**src/rtl/hs_ready_slice_pkg.sv**
```systemverilog
// hs_ready_slice_pkg: handshake constants and the skid-stage state encoding shared by the hs blocks.
package hs_ready_slice_pkg;

    localparam logic HS_READY_IN_RESET = 1'b0;
    localparam logic HS_VALID_IN_RESET = 1'b0;

    typedef enum logic [1:0] {
        EMPTY = 2'd0,
        BUSY  = 2'd1,
        FULL  = 2'd2
    } state_t;

    function automatic logic [1:0] occ_of(state_t s);
        return s == FULL ? 2'd2 : s == BUSY ? 2'd1 : 2'd0;
    endfunction

endpackage

```
**src/rtl/hs_ready_slice.sv**
```systemverilog
// hs_ready_slice: two-entry skid stage with every output driven straight from a flop.
module hs_ready_slice
    import hs_ready_slice_pkg::*;
#(
    parameter int DATA_WIDTH = 64
) (
    input  logic                  clk,
    input  logic                  rst,
    output logic                  rx_hs_ready,
    input  logic                  rx_hs_valid,
    input  logic [DATA_WIDTH-1:0] rx_hs_data,
    input  logic                  tx_hs_ready,
    output logic                  tx_hs_valid,
    output logic [DATA_WIDTH-1:0] tx_hs_data,
    output logic [1:0]            occupancy
);

    state_t                state, nxt;
    logic [DATA_WIDTH-1:0] main, skid;
    logic                  rx_x, tx_x;

    assign tx_hs_data = main;
    assign rx_x       = rx_hs_ready && rx_hs_valid;
    assign tx_x       = tx_hs_valid && tx_hs_ready;

    always_comb begin
        nxt = state == EMPTY ? (rx_x ? BUSY : EMPTY)
            : state == BUSY  ? (rx_x && !tx_x ? FULL : !rx_x && tx_x ? EMPTY : BUSY)
            : (tx_hs_ready ? BUSY : FULL);
    end

    // ready is 0 through reset and only rises on the first edge after release
    always_ff @(posedge clk or negedge rst) begin
        if (!rst) begin
            state       <= EMPTY;
            rx_hs_ready <= HS_READY_IN_RESET;
            tx_hs_valid <= HS_VALID_IN_RESET;
            occupancy   <= 2'd0;
            main        <= '0;
            skid        <= '0;
        end else begin
            state       <= nxt;
            rx_hs_ready <= nxt != FULL;
            tx_hs_valid <= nxt != EMPTY;
            occupancy   <= occ_of(nxt);
            if (rx_x && (state == EMPTY || (state == BUSY && tx_x)))
                main <= rx_hs_data;
            else if (state == FULL && tx_hs_ready)
                main <= skid;
            if (rx_x && state == BUSY && !tx_x)
                skid <= rx_hs_data;
        end
    end

endmodule

```
**config.mk**
```make
export PLATFORM = asap7
export DESIGN_NAME = hs_ready_slice
export DESIGN_NICKNAME = d
export VERILOG_FILES = /design/src/rtl/hs_ready_slice_pkg.sv /design/src/rtl/hs_ready_slice.sv
export SDC_FILE = /design/constraint.sdc
export NUM_CORES = 1
export LEC_CHECK = 0
export BUFFER_PORTS_ARGS = -buffer_cell BUFx4_ASAP7_75t_R
export CAP_MARGIN = 20
export CORE_UTILIZATION = 45
export CORNER = TC
export DETAILED_ROUTE_END_ITERATION = 12
export MAX_ROUTING_LAYER = M5
export PLACE_DENSITY = 0.68
export SYNTH_ARGS = -nofsm -noshare
export SYNTH_HDL_FRONTEND = slang
export SYNTH_SLANG_ARGS = --single-unit
```
**constraint.sdc**
```tcl
# times in ps, capacitances in fF
create_clock -name clk -period 420 [get_ports clk]
set_clock_uncertainty 15 [all_clocks]
set_input_delay 21 -clock clk [delete_from_list [all_inputs] [get_ports clk]]
set_output_delay 21 -clock clk [all_outputs]
set_load 10 [all_outputs]
```
Word level (Yosys, flattened, before mapping)
Index checks and enable logic that the tools add are counted.
{"block": "totals", "register_bits": 134, "in_bits": 68, "elab_cells": 36}
{"block": "op_classes", "eq_ne": 5, "mux": 10, "reduce_logical": 15}
{"operator": "two-way mux 64 bit", "count": 2}
{"operator": "two-way mux 2 bit", "count": 5}
{"operator": "logical AND 1 bit", "count": 9}
{"operator": "equality test 2 x 1 -> 1 bit, second input constant", "count": 2}
{"operator": "equality test 2 bit, second input constant", "count": 2}
{"operator": "nonzero test 2 bit", "count": 2}
{"operator": "two-way mux 1 bit", "count": 3}
{"operator": "zero test 1 bit", "count": 2}
{"operator": "zero test 2 bit", "count": 1}
{"operator": "inequality test 2 bit, second input constant", "count": 1}
{"operator": "logical OR 1 bit", "count": 1}

Longest topological paths before layout
Gate-level depths: netlist (run 1).
{"block": "depth", "ltp_word": 10, "mapped_depth": 7}

Worst setup path before layout (run 1)
OpenSTA, ideal clock, no wires.
{"block": "synth_path", "path_kind": "register to register", "start": "register tx_hs_valid", "end": "register main[10] (netlist: tx_hs_data[10])", "arrival_ps": 244.8, "setup_slack_ps": 141.2, "path_stages_with_launch": 7, "path_buffers": 2, "period_less_slack_ps": 278.8, "path_cell_list": "DFFASRHQNx1 > INVx1 > AO21x1 > BUFx2 > BUFx2 > AND4x1 > AO21x1"}
{"block": "synth_between", "elab_chain_cells": 5, "elab_cells_between_ends": 6, "cone_classes": "1 x mux; 5 x reduce/logical"}
{"element": "start, declared", "line": "hs_ready_slice.sv:13", "source": "output logic tx_hs_valid,"}
{"element": "start signal, assigned", "line": "hs_ready_slice.sv:37", "source": "tx_hs_valid <= HS_VALID_IN_RESET;"}
{"element": "start signal, assigned", "line": "hs_ready_slice.sv:44", "source": "tx_hs_valid <= nxt != EMPTY;"}
{"element": "logical AND 1 bit (*)", "line": "hs_ready_slice.sv:24", "source": "assign tx_x = tx_hs_valid && tx_hs_ready;"}
{"element": "logical AND 1 bit (*)", "line": "hs_ready_slice.sv:46", "source": "if (rx_x && (state == EMPTY || (state == BUSY && tx_x)))"}
{"element": "logical OR 1 bit (*)", "line": "hs_ready_slice.sv:46"}
{"element": "logical AND 1 bit (*)", "line": "hs_ready_slice.sv:46"}
{"element": "two-way mux 64 bit / nonzero test 2 bit (equally long branches)"}
{"element": "end signal, assigned", "line": "hs_ready_slice.sv:47", "source": "main <= rx_hs_data;"}
{"element": "end signal, assigned", "line": "hs_ready_slice.sv:49", "source": "main <= skid;"}
{"element": "end, declared", "line": "hs_ready_slice.sv:19", "source": "logic [DATA_WIDTH-1:0] main, skid;"}
Mark *: on every way between the ends. The rest lies on a longest branch, timed or not.
A chain may end at the register's enable or synchronous reset.

Final worst setup path (run 1)
{"block": "layout_path", "start": "register occupancy[1]", "end": "output port occupancy[1]"}
{"element": "start, declared", "line": "hs_ready_slice.sv:15", "source": "output logic [1:0] occupancy"}
{"element": "start signal, assigned", "line": "hs_ready_slice.sv:45", "source": "occupancy <= occ_of(nxt);"}
No word-level cell between the ends.

==> results.md, run 1 <==
* Min Tclk post-route at 343 ps
* CTS Hold Bufs at 206
* Hold EP: occupancy[1]
* Startpoint Class: flop
* Register area share after synthesis at 50.1%
* Root buf cell: BUFx4
* Post-CTS Resized at 0
* Routed len/inst at 1.99 um
* Worst-Margin Slew at 227 ps
* M4 Wirelength at 299 um
* Fillers at 1,162
* P&R area growth vs syn at 42.6%
* N_diodes at 0
* Critical path class: flop to output pin
* FMAX at 2.92 GHz
* Worst skew pair latency at 83 ps
* Post-Syn Instances at 678
* Storage cell area at 50.0 um2
* Hold Path Depth at 5
* Reg-to-reg slack, setup at 94 ps
* Via density at 6.79
* First-pass GRT wire length at 4.01 mm
* Layout net count at 1,235
* Post-CTS Setup Bufs at 0
* Outcome: completed
* Clock Sinks at 132
* Critical Path Fanout Max at 43
* Core ar. at 217 um2
* Seq cells post-synth at 132
* Synth area leader: DFFASRHQNx1
* Fin. max-slew vios at 0
* Area of the multi-input gates at 40.3 um2
* Power Density at 18,900 nW/um2
* FF-to-FF End: skid[32]
* DR vias at 8,748
* CTS tree: done
* Post-DP HPWL at 1.48 mm
* Port bufs at 135
* M2 Wirelength at 899 um
* Drt total wl at 2.56 mm
* Post-Layout Cell Count at 1,288
* Synth unique cells at 17
* Critical path data arrival time at 307 ps
* Yosys top cell area share at 50.1%
* Worst r2r src: state[0]
* VDD IR max at 0.00769 V
* Final Cycle Share at 81.6%
* Most common cell after layout, fill and taps aside: BUFx2
* Worst r2r path cells at 6
* DR iter-0 viols at 236
* Synth top area cells: DFFASRHQNx1, AOI21x1, AND4x1
* Placed insts at 993
* RSZ-0062 raised after global routing: false
* Worst hold start: tx_hs_ready
* CTS buffer count at 17
* Setup Viol. Count Final at 0
* I/O Pins at 136
* Leading cell types in the layout, fill and taps excluded: BUFx2, BUFx4, DFFASRHQNx1, TIEHIx1, AO21x1
* Total global routing overflow at 0
* Die Area at 285 um2
* Drt first pass iters at 4
* GR Util All Layers at 14.1%
* Share of layout cells above drive strength 1 at 39.0%
* Die W at 16.9 um
* Clk slew on worst S/H paths at 15 ps
* Detail Route M3 WL at 1.29 mm
* CTS max path bufs at 2
* Data required, critical path at 384 ps
* Die Ht at 16.9 um
* Final hold violations at 0
* Final antenna-violating net count at 0
* Final setup TNS at 0 ps
* Vias in the first global route at 8,140
* Remaining DRCs at 0
* Largest net degree at the start of global routing at 67
* GP Congestion at 0.595
* Starting Density at 46.1%
* CP Capture Type: output pin
* Max-cap viol count at 0
* Synthesized cell area at 99.8 um2
* Type of the worst min-delay path: primary input to flop
* P_leak at 99.3 nW
* Synthesis Warnings at 1
* Max-slew headroom at 29.0%
* Mean Syn Cell Area at 0.147 um2
* H-tree depth at 4
* Row count at 54
## critical path: stages, from the launching register on
cell	delay [ps]
DFFASRHQNx1	76
INVx2	18
BUFx3	62
BUFx4	60
## cell type report
type	count	share of cell area, %
Clock buffer	19	2.65
Clock inverter	13	0.850
Inverter	72	2.25
Multi-Input combinational cell	396	28.3
Sequential cell	132	35.2
Tap cell	108	2.21
Tie cell	132	4.06
Timing Repair Buffer	416	24.5
## how the worst max path moves through the flow
stage / from / end
after floorplan: tx_hs_valid / tx_hs_data[10]
after global placement: state[0] / skid[24]
after detailed placement: state[0] / skid[26]
after CTS: occupancy[1] / occupancy[1]
after global routing: occupancy[1] / occupancy[1]
final: occupancy[1] / occupancy[1]
## routing by layer
layer	GRT usage, %	vias up	part of all wire (%)
M1	-	3264	-
M2	25.6	4719	35
M3	22.0	676	50
M4	2.66	89	12
M5	2.77	0	3.0
M6	-	0	0
M7	-	-	0
## synthesized netlist by cell type
| cell | instances |
|---|---|
| DFFASRHQNx1 | 132 |
| AO21x1 | 130 |
| AND4x1 | 128 |
| AOI21x1 | 126 |
| INVx1 | 69 |
| BUFx2 | 63 |
| BUFx3 | 7 |
| BUFx6f | 7 |
| OA21x2 | 4 |
| INVx2 | 3 |
| AND2x2 | 2 |
| OR3x1 | 2 |
| AND3x1 | 1 |
| NAND2x1 | 1 |
| OA211x2 | 1 |
| OR4x1 | 1 |
| TIEHIx1 | 1 |
## per-stage QoR
| stage | setup slack, ps | util, % | power, mW | instance area (um2) | hold WS [ps] |
|---|---|---|---|---|---|
| 4_1_cts | 76.7 | 63.8 | 2.68 | 138 | -30.1 |
| 3_3_place_gp | 130 | 54.6 | 2.16 | 118 | 36.4 |
| 6_report | 77.3 | 65.7 | 2.69 | 142 | 13.1 |
| 2_1_floorplan | 141 | - | 1.92 | 106 | -15.2 |
| 3_5_place_dp | 125 | 54.6 | 2.18 | 118 | 35.8 |
| 5_1_grt | 65.7 | 65.7 | 2.77 | 142 | 9.80 |
## report_power, final
group	leakage, nW	internal, mW	switching [mW]
registers	22.8	0.650	0.149
logic	69.3	0.614	0.907
clock network	7.10	0.202	0.168
total	99.3	1.47	1.22
## sequential cells by signal, indices dropped and copies added (netlist names)
| register | cells |
|---|---|
| skid | 64 |
| tx_hs_data | 64 |
| occupancy | 1 |
| rx_hs_ready | 1 |
| state | 1 |
| tx_hs_valid | 1 |
## logic make-up after synthesis
logic type | share of synthesized area (%)
buf+inv | 9.44
other cells | 0.0438
simple gates | 13.7
flops | 50.1
compound gates | 26.7
No activity file was read; power rests on OpenSTA's default activity.
==> run 2: changes to the inputs <==
Settings changed: PLACE_DENSITY 0.68 to 0.7.
Clock period 420 ps to 300 ps, I/O delays scaled along.
==> results.md, run 2 (synthesis gave the netlist of run 1 again) <==
* Outcome: completed
* DR vias at 8,867 (+1.4%)
* First-pass GRT wire length at 4.16 mm (+3.5%)
* DR iter-0 viols at 127 (-46%)
* VDD IR max at 0.0110 V (+44%)
* Clock Power Share at 14.6% (+0.8 points)
* N_diodes at 0 (unchanged)
* Seq pwr share at 29.1% (-0.6 points)
* Max-cap viol count at 0 (unchanged)
* Comb power frac at 56.3% (-0.2 points)
* Die W at 16.9 um (unchanged)
* Placed insts at 1,002 (+0.91%)
* Final Cycle Share at 96.9%
* Critical path data arrival time at 261 ps (-46 ps)
* Startpoint Class: flop
* Max-slew headroom at 38.8% (+9.9 points)
* Hold WS at 6.88 ps (-6.18 ps)
* Remaining DRCs at 0 (unchanged)
* Row count at 54 (unchanged)
* Power Density at 26,700 nW/um2 (+41%)
* Worst-Margin Slew at 196 ps (-31.6 ps)
* Port bufs at 135 (unchanged)
* Post-DP HPWL at 1.52 mm (+3.0%)
* GR Util All Layers at 14.7% (+0.59 points)
* Sw Pwr at 1.71 mW (+39%)
* Data required, critical path at 270 ps (-114 ps)
* I/O Pins at 136 (unchanged)
* Dpl ws at 33.2 ps (-91.7 ps)
* Most common cell after layout, fill and taps aside: BUFx2
* Drt total wl at 2.63 mm (+2.7%)
* Worst hold start: rx_hs_data[51]
* Total global routing overflow at 0 (unchanged)
* Routed len/inst at 2.03 um (+1.8%)
* CTS tree: done
* Vias in the first global route at 8,393 (+3.1%)
* GP Congestion at 0.579 (-2.6%)
* Final worst slack at 9.27 ps (-68.0 ps)
* Core ar. at 217 um2 (unchanged)
* RSZ-0062 raised after global routing: false
* Critical path class: flop to output pin
* Clock Sinks at 132 (unchanged)
* Final antenna-violating net count at 0 (unchanged)
* Share of layout cells above drive strength 1 at 39.5% (+0.56 points)
* Switch share at 44.4% (-1.1 points)
* Type of the worst min-delay path: primary input to flop
* Layout net count at 1,246 (+0.89%)
* CTS buffer count at 17 (unchanged)
* Pint at 2.14 mW (+46%)
* Worst skew pair latency at 83 ps (about the same)
* Worst r2r src: state[0]
* Setup Viol. Count Final at 0 (unchanged)
* Fin. max-slew vios at 0 (unchanged)
* Drt first pass iters at 3 (-1)
* CP Capture Type: output pin
* Clk slew on worst S/H paths at 15 ps (about the same)
* Final hold violations at 0 (unchanged)
* FMAX at 3.44 GHz
* Die Area at 285 um2 (unchanged)
* Final setup TNS at 0 ps (unchanged)
* Root buf cell: BUFx4
* P&R area growth vs syn at 44.5%
* CTS max path bufs at 2 (unchanged)
* Critical Path Fanout Max at 44 (+2.3%)
* Leading cell types in the layout, fill and taps excluded: BUFx2, BUFx4, DFFASRHQNx1, TIEHIx1, AO21x1
* Crit path launch: occupancy[1]
* H-tree depth at 4 (unchanged)
* Starting Density at 46.1% (unchanged)
* Die Ht at 16.9 um (unchanged)
* Largest net degree at the start of global routing at 66 (-1.5%)
* P_leak at 102 nW (+3.0%)
* Min Tclk post-route at 291 ps
* Post-Layout Cell Count at 1,299 (+0.85%)
* Via density at 6.83 (+0.50%)
## run 2: changes by cell type in the layout (fill, tap and decap cells not counted)
cell and change:
BUFx8 +6, BUFx6f +5, BUFx3 +4, INVx5 -4, BUFx10 +2, BUFx2 +2, INVx4 -2, INVx6 -2
BUFx4 -1, BUFx4f +1
## run 2: path summary, 6_finish.rpt
path,to,slack [ps],depth (start not counted)
min in group asynchronous,skid[36],12,5
max in group asynchronous,skid[24],202,5
min,tx_hs_data[51],7,6
min reg2reg,tx_hs_data[45],61,2
max,occupancy[1],9,3
max reg2reg,skid[6],9,6
## run 2: per-stage QoR
stage | power (mW) | util, % | area (um2)
after floorplan | 2.69 | - | 106
final | 3.85 | 66.6 | 144
after detailed placement | 3.07 | 55.1 | 119
after global routing | 3.96 | 66.6 | 144
after global placement | 3.05 | 55.1 | 119
after CTS | 3.82 | 64.7 | 140
## run 2: timing repair
action | in CTS | in global routing
hold buffers | 208 | 56
endpoints found under the setup margin | 1 | 1
resized for setup | 1 | 0
endpoints found under the hold margin | 262 | 112
setup buffers | 0 | 1
## run 2: cell type report
| class | instances | area (um2) |
|---|---|---|
| fillers | 1073 | 72.3 |
| flip-flops and latches | 132 | 50.0 |
| multi-input cells | 396 | 40.3 |
| repair buffers | 427 | 36.2 |
| tie cells | 132 | 5.77 |
| clock buffers | 27 | 5.10 |
| inverters | 72 | 3.21 |
| well taps | 108 | 3.15 |
| clock inverters | 5 | 0.394 |
## run 2: metal layers
| metal | global-route usage [%] | wire length, um |
|---|---|---|
| M4 | 2.97 | 300 |
| M7 | - | 0 |
| M2 | 24.8 | 871 |
| M6 | - | 0 |
| M3 | 23.9 | 1360 |
| M5 | 3.46 | 99 |
## run 2: critical path, cell delays in order (launching register included)
cell and delay, ps:
DFFASRHQNx1 68, INVx2 18, BUFx6f 38, BUFx4f 40
## run 2: power groups by stage
stage,sequential (mW),clock (mW),combinational (mW)
after floorplan,1.10,0,1.59
after global placement,1.13,0,1.92
after detailed placement,1.13,0,1.94
after CTS,1.12,0.562,2.14
after global routing,1.14,0.581,2.24
final,1.12,0.561,2.17
==> run 3: changes to the inputs <==
Settings changed: BUFFER_PORTS_ARGS -buffer_cell BUFx4_ASAP7_75t_R to -buffer_cell BUFx3_ASAP7_75t_R, CTS_BUF_LIST set to BUFx8_ASAP7_75t_R BUFx16f_ASAP7_75t_R, GPL_TIMING_DRIVEN set to 0.
==> results.md, run 3 (synthesis gave the netlist of run 1 again) <==
* Reg-to-reg slack, setup at 8 ps (-2 ps)
* P_leak at 106 nW (+3.8%)
* Max-cap viol count at 0 (unchanged)
* Pint at 2.21 mW (+3.4%)
* Crit path launch: state[0]
* Root buf cell: BUFx8
* Core ar. at 217 um2 (unchanged)
* Worst-Margin Slew at 107 ps (-88.3 ps)
* Vias in the first global route at 8,407 (+0.17%)
* Most used cell, CP: BUFx2
* Cell family with most CP delay: buffers and inverters
* H-tree depth at 4 (unchanged)
* Clock Power Share at 16.4% (+1.8 points)
* Seq pwr share at 28.1% (-1.0 points)
* Crit path buf inv count at 4 (+1)
* Max-slew headroom at 66.4% (+28 points)
* Switch share at 44.5% (+0.17 points)
* Final setup TNS at 0 ps (unchanged)
* Crit path max-delay cell type: DFFASRHQNx1
* CP endpoint: skid[46]
* Final antenna-violating net count at 0 (unchanged)
* Routed len/inst at 1.96 um (-3.4%)
* FMAX at 3.42 GHz (-0.49%)
* Row count at 54 (unchanged)
* CTS buffer count at 17 (unchanged)
* Data required, critical path at 341 ps (+71 ps)
* Critical Path Fanout Max at 10 (-77%)
* Post-DP HPWL at 1.73 mm (+14%)
* Starting Density at 46.1% (unchanged)
* Worst skew pair latency at 77 ps (-6 ps)
* Worst path max stage delay at 67 ps (about the same)
* Fillers at 1,127 (+5.0%)
* Final Cell Area at 147 um2 (+2.0%)
* Comb power frac at 55.5% (-0.8 points)
* N_diodes at 0 (unchanged)
* Critical path data arrival time at 333 ps (+73 ps)
* Drt total wl at 2.64 mm (+0.30%)
* CP Capture Type: flop
* Startpoint Class: flop
* Remaining DRCs at 0 (unchanged)
* Setup Viol. Count Final at 0 (unchanged)
* DR iter-0 viols at 176 (+39%)
* Most common cell after layout, fill and taps aside: BUFx2
* FF-to-FF End: skid[46]
* Die Area at 285 um2 (unchanged)
* Die W at 16.9 um (unchanged)
* CTS max path bufs at 2 (unchanged)
* CP Depth at 7 (+4)
* RSZ-0062 raised after global routing: true
* Via density at 6.68 (-2.1%)
* DR vias at 9,018 (+1.7%)
* Power Density at 27,100 nW/um2 (+1.7%)
* Port bufs at 135 (unchanged)
* Largest net degree at the start of global routing at 60 (-9.1%)
* Final hold violations at 0 (unchanged)
* Die Ht at 16.9 um (unchanged)
* Outcome: completed
* Clock Sinks at 132 (unchanged)
* Critical path class: flop to flop
* Final Cycle Share at 97.4% (+0.48 points)
* First-pass GRT wire length at 4.16 mm (unchanged)
* Leading cell types in the layout, fill and taps excluded: BUFx2, BUFx3, DFFASRHQNx1, TIEHIx1, AO21x1
* VDD IR max at 0.00896 V (-19%)
* Share of layout cells above drive strength 1 at 41.9% (+2.4 points)
* Post-Place Cell Area at 121 um2 (+1.7%)
* GP Congestion at 0.600 (+3.6%)
* CTS tree: done
* Total global routing overflow at 0 (unchanged)
* Layout net count at 1,296 (+4.0%)
* Type of the worst min-delay path: primary input to asynchronous set/reset pin
* Crit-path cells: INVx2 -> OA21x2 -> BUFx2 -> AND2x2 -> BUFx2 -> AO21x1 -> BUFx2
* Min Tclk post-route at 292 ps (+1.43 ps)
* Drt first pass iters at 4 (+1)
* Worst r2r path cells at 7 (+1)
* Sw Pwr at 1.78 mW (+4.1%)
* Worst r2r src: state[0]
* Fin. max-slew vios at 0 (unchanged)
* I/O Pins at 136 (unchanged)
* P&R area growth vs syn at 47.4%
* Clk slew on worst S/H paths at 13 ps (-3 ps)
* GR Util All Layers at 14.6% (-0.072 points)
==> run 3: power groups by stage <==
stage,Clock [mW],Combinational [mW],Sequential [mW]
6_report,0.655,2.21,1.12
5_1_grt,0.676,2.29,1.14
4_1_cts,0.659,2.19,1.12
3_5_place_dp,0,2.00,1.13
3_3_place_gp,0,1.98,1.13
2_1_floorplan,0,1.59,1.10
==> run 3: per-stage QoR <==
stage          util, %  setup WS [ps]  power, mW  std cells  hold slack [ps]
6_report          67.9           7.85       3.99       1349            0.935
5_1_grt           67.9          -1.14       4.10       1349             4.07
4_1_cts           66.4           2.93       3.97       1304            -43.6
3_5_place_dp      56.1           13.2       3.12       1054             11.3
3_3_place_gp      55.6           14.8       3.11       1052             24.2
2_1_floorplan        -           21.2       2.69        809            -21.2
==> run 3: worst min-delay path by stage <==
| stage | from | end | slack (ps) | cells after the start |
|---|---|---|---|---|
| floorplan | rst | occupancy[1] | -21 | 0 |
| global placement | rx_hs_data[58] | skid[58] | 24 | 2 |
| detailed placement | rst | tx_hs_data[35] | 11 | 1 |
| CTS | tx_hs_ready | occupancy[1] | -44 | 3 |
| global route | rst | tx_hs_data[35] | 4 | 5 |
| finish | rst | tx_hs_data[35] | 0.9 | 5 |
==> run 3: cell type report <==
cell class                 instances  area, um2  share of cell area [%]
sequential                       132       50.0                    34.0
inverter                          72       3.21                    2.18
clock inverter                    14       1.05                   0.714
multi-input combinational        396       40.3                    27.4
timing repair buffer             400       31.9                    21.7
clock buffer                      18       5.48                    3.73
buffer                            77       6.23                    4.23
tap                              108       3.15                    2.14
tie                              132       5.77                    3.93
==> run 3: timing repair <==
item,CTS,global route
hold buffers,218,45
setup buffers,0,0
endpoints found under the setup margin,0,8
gates resized for setup,0,1
hold endpoints to repair,202,85
==> run 3: metal layers <==
| metal | GRT usage (%) | share of wire, % | routed length [um] | up-vias |
|---|---|---|---|---|
| M1 | - | - | - | 3386 |
| M4 | 2.64 | 9.8 | 258 | 93 |
| M5 | 2.72 | 3.1 | 81 | 0 |
| M7 | - | 0 | 0 | - |
| M3 | 22.8 | 50 | 1330 | 680 |
| M6 | - | 0 | 0 | 0 |
| M2 | 26.9 | 37 | 971 | 4859 |
==> run 3: worst reg2reg max path, stage delays in order, from the launching register on <==
cell and delay, ps:
DFFASRHQNx1 67, INVx2 17, OA21x2 23, BUFx2 23, AND2x2 36, BUFx2 43
AO21x1 28, BUFx2 19
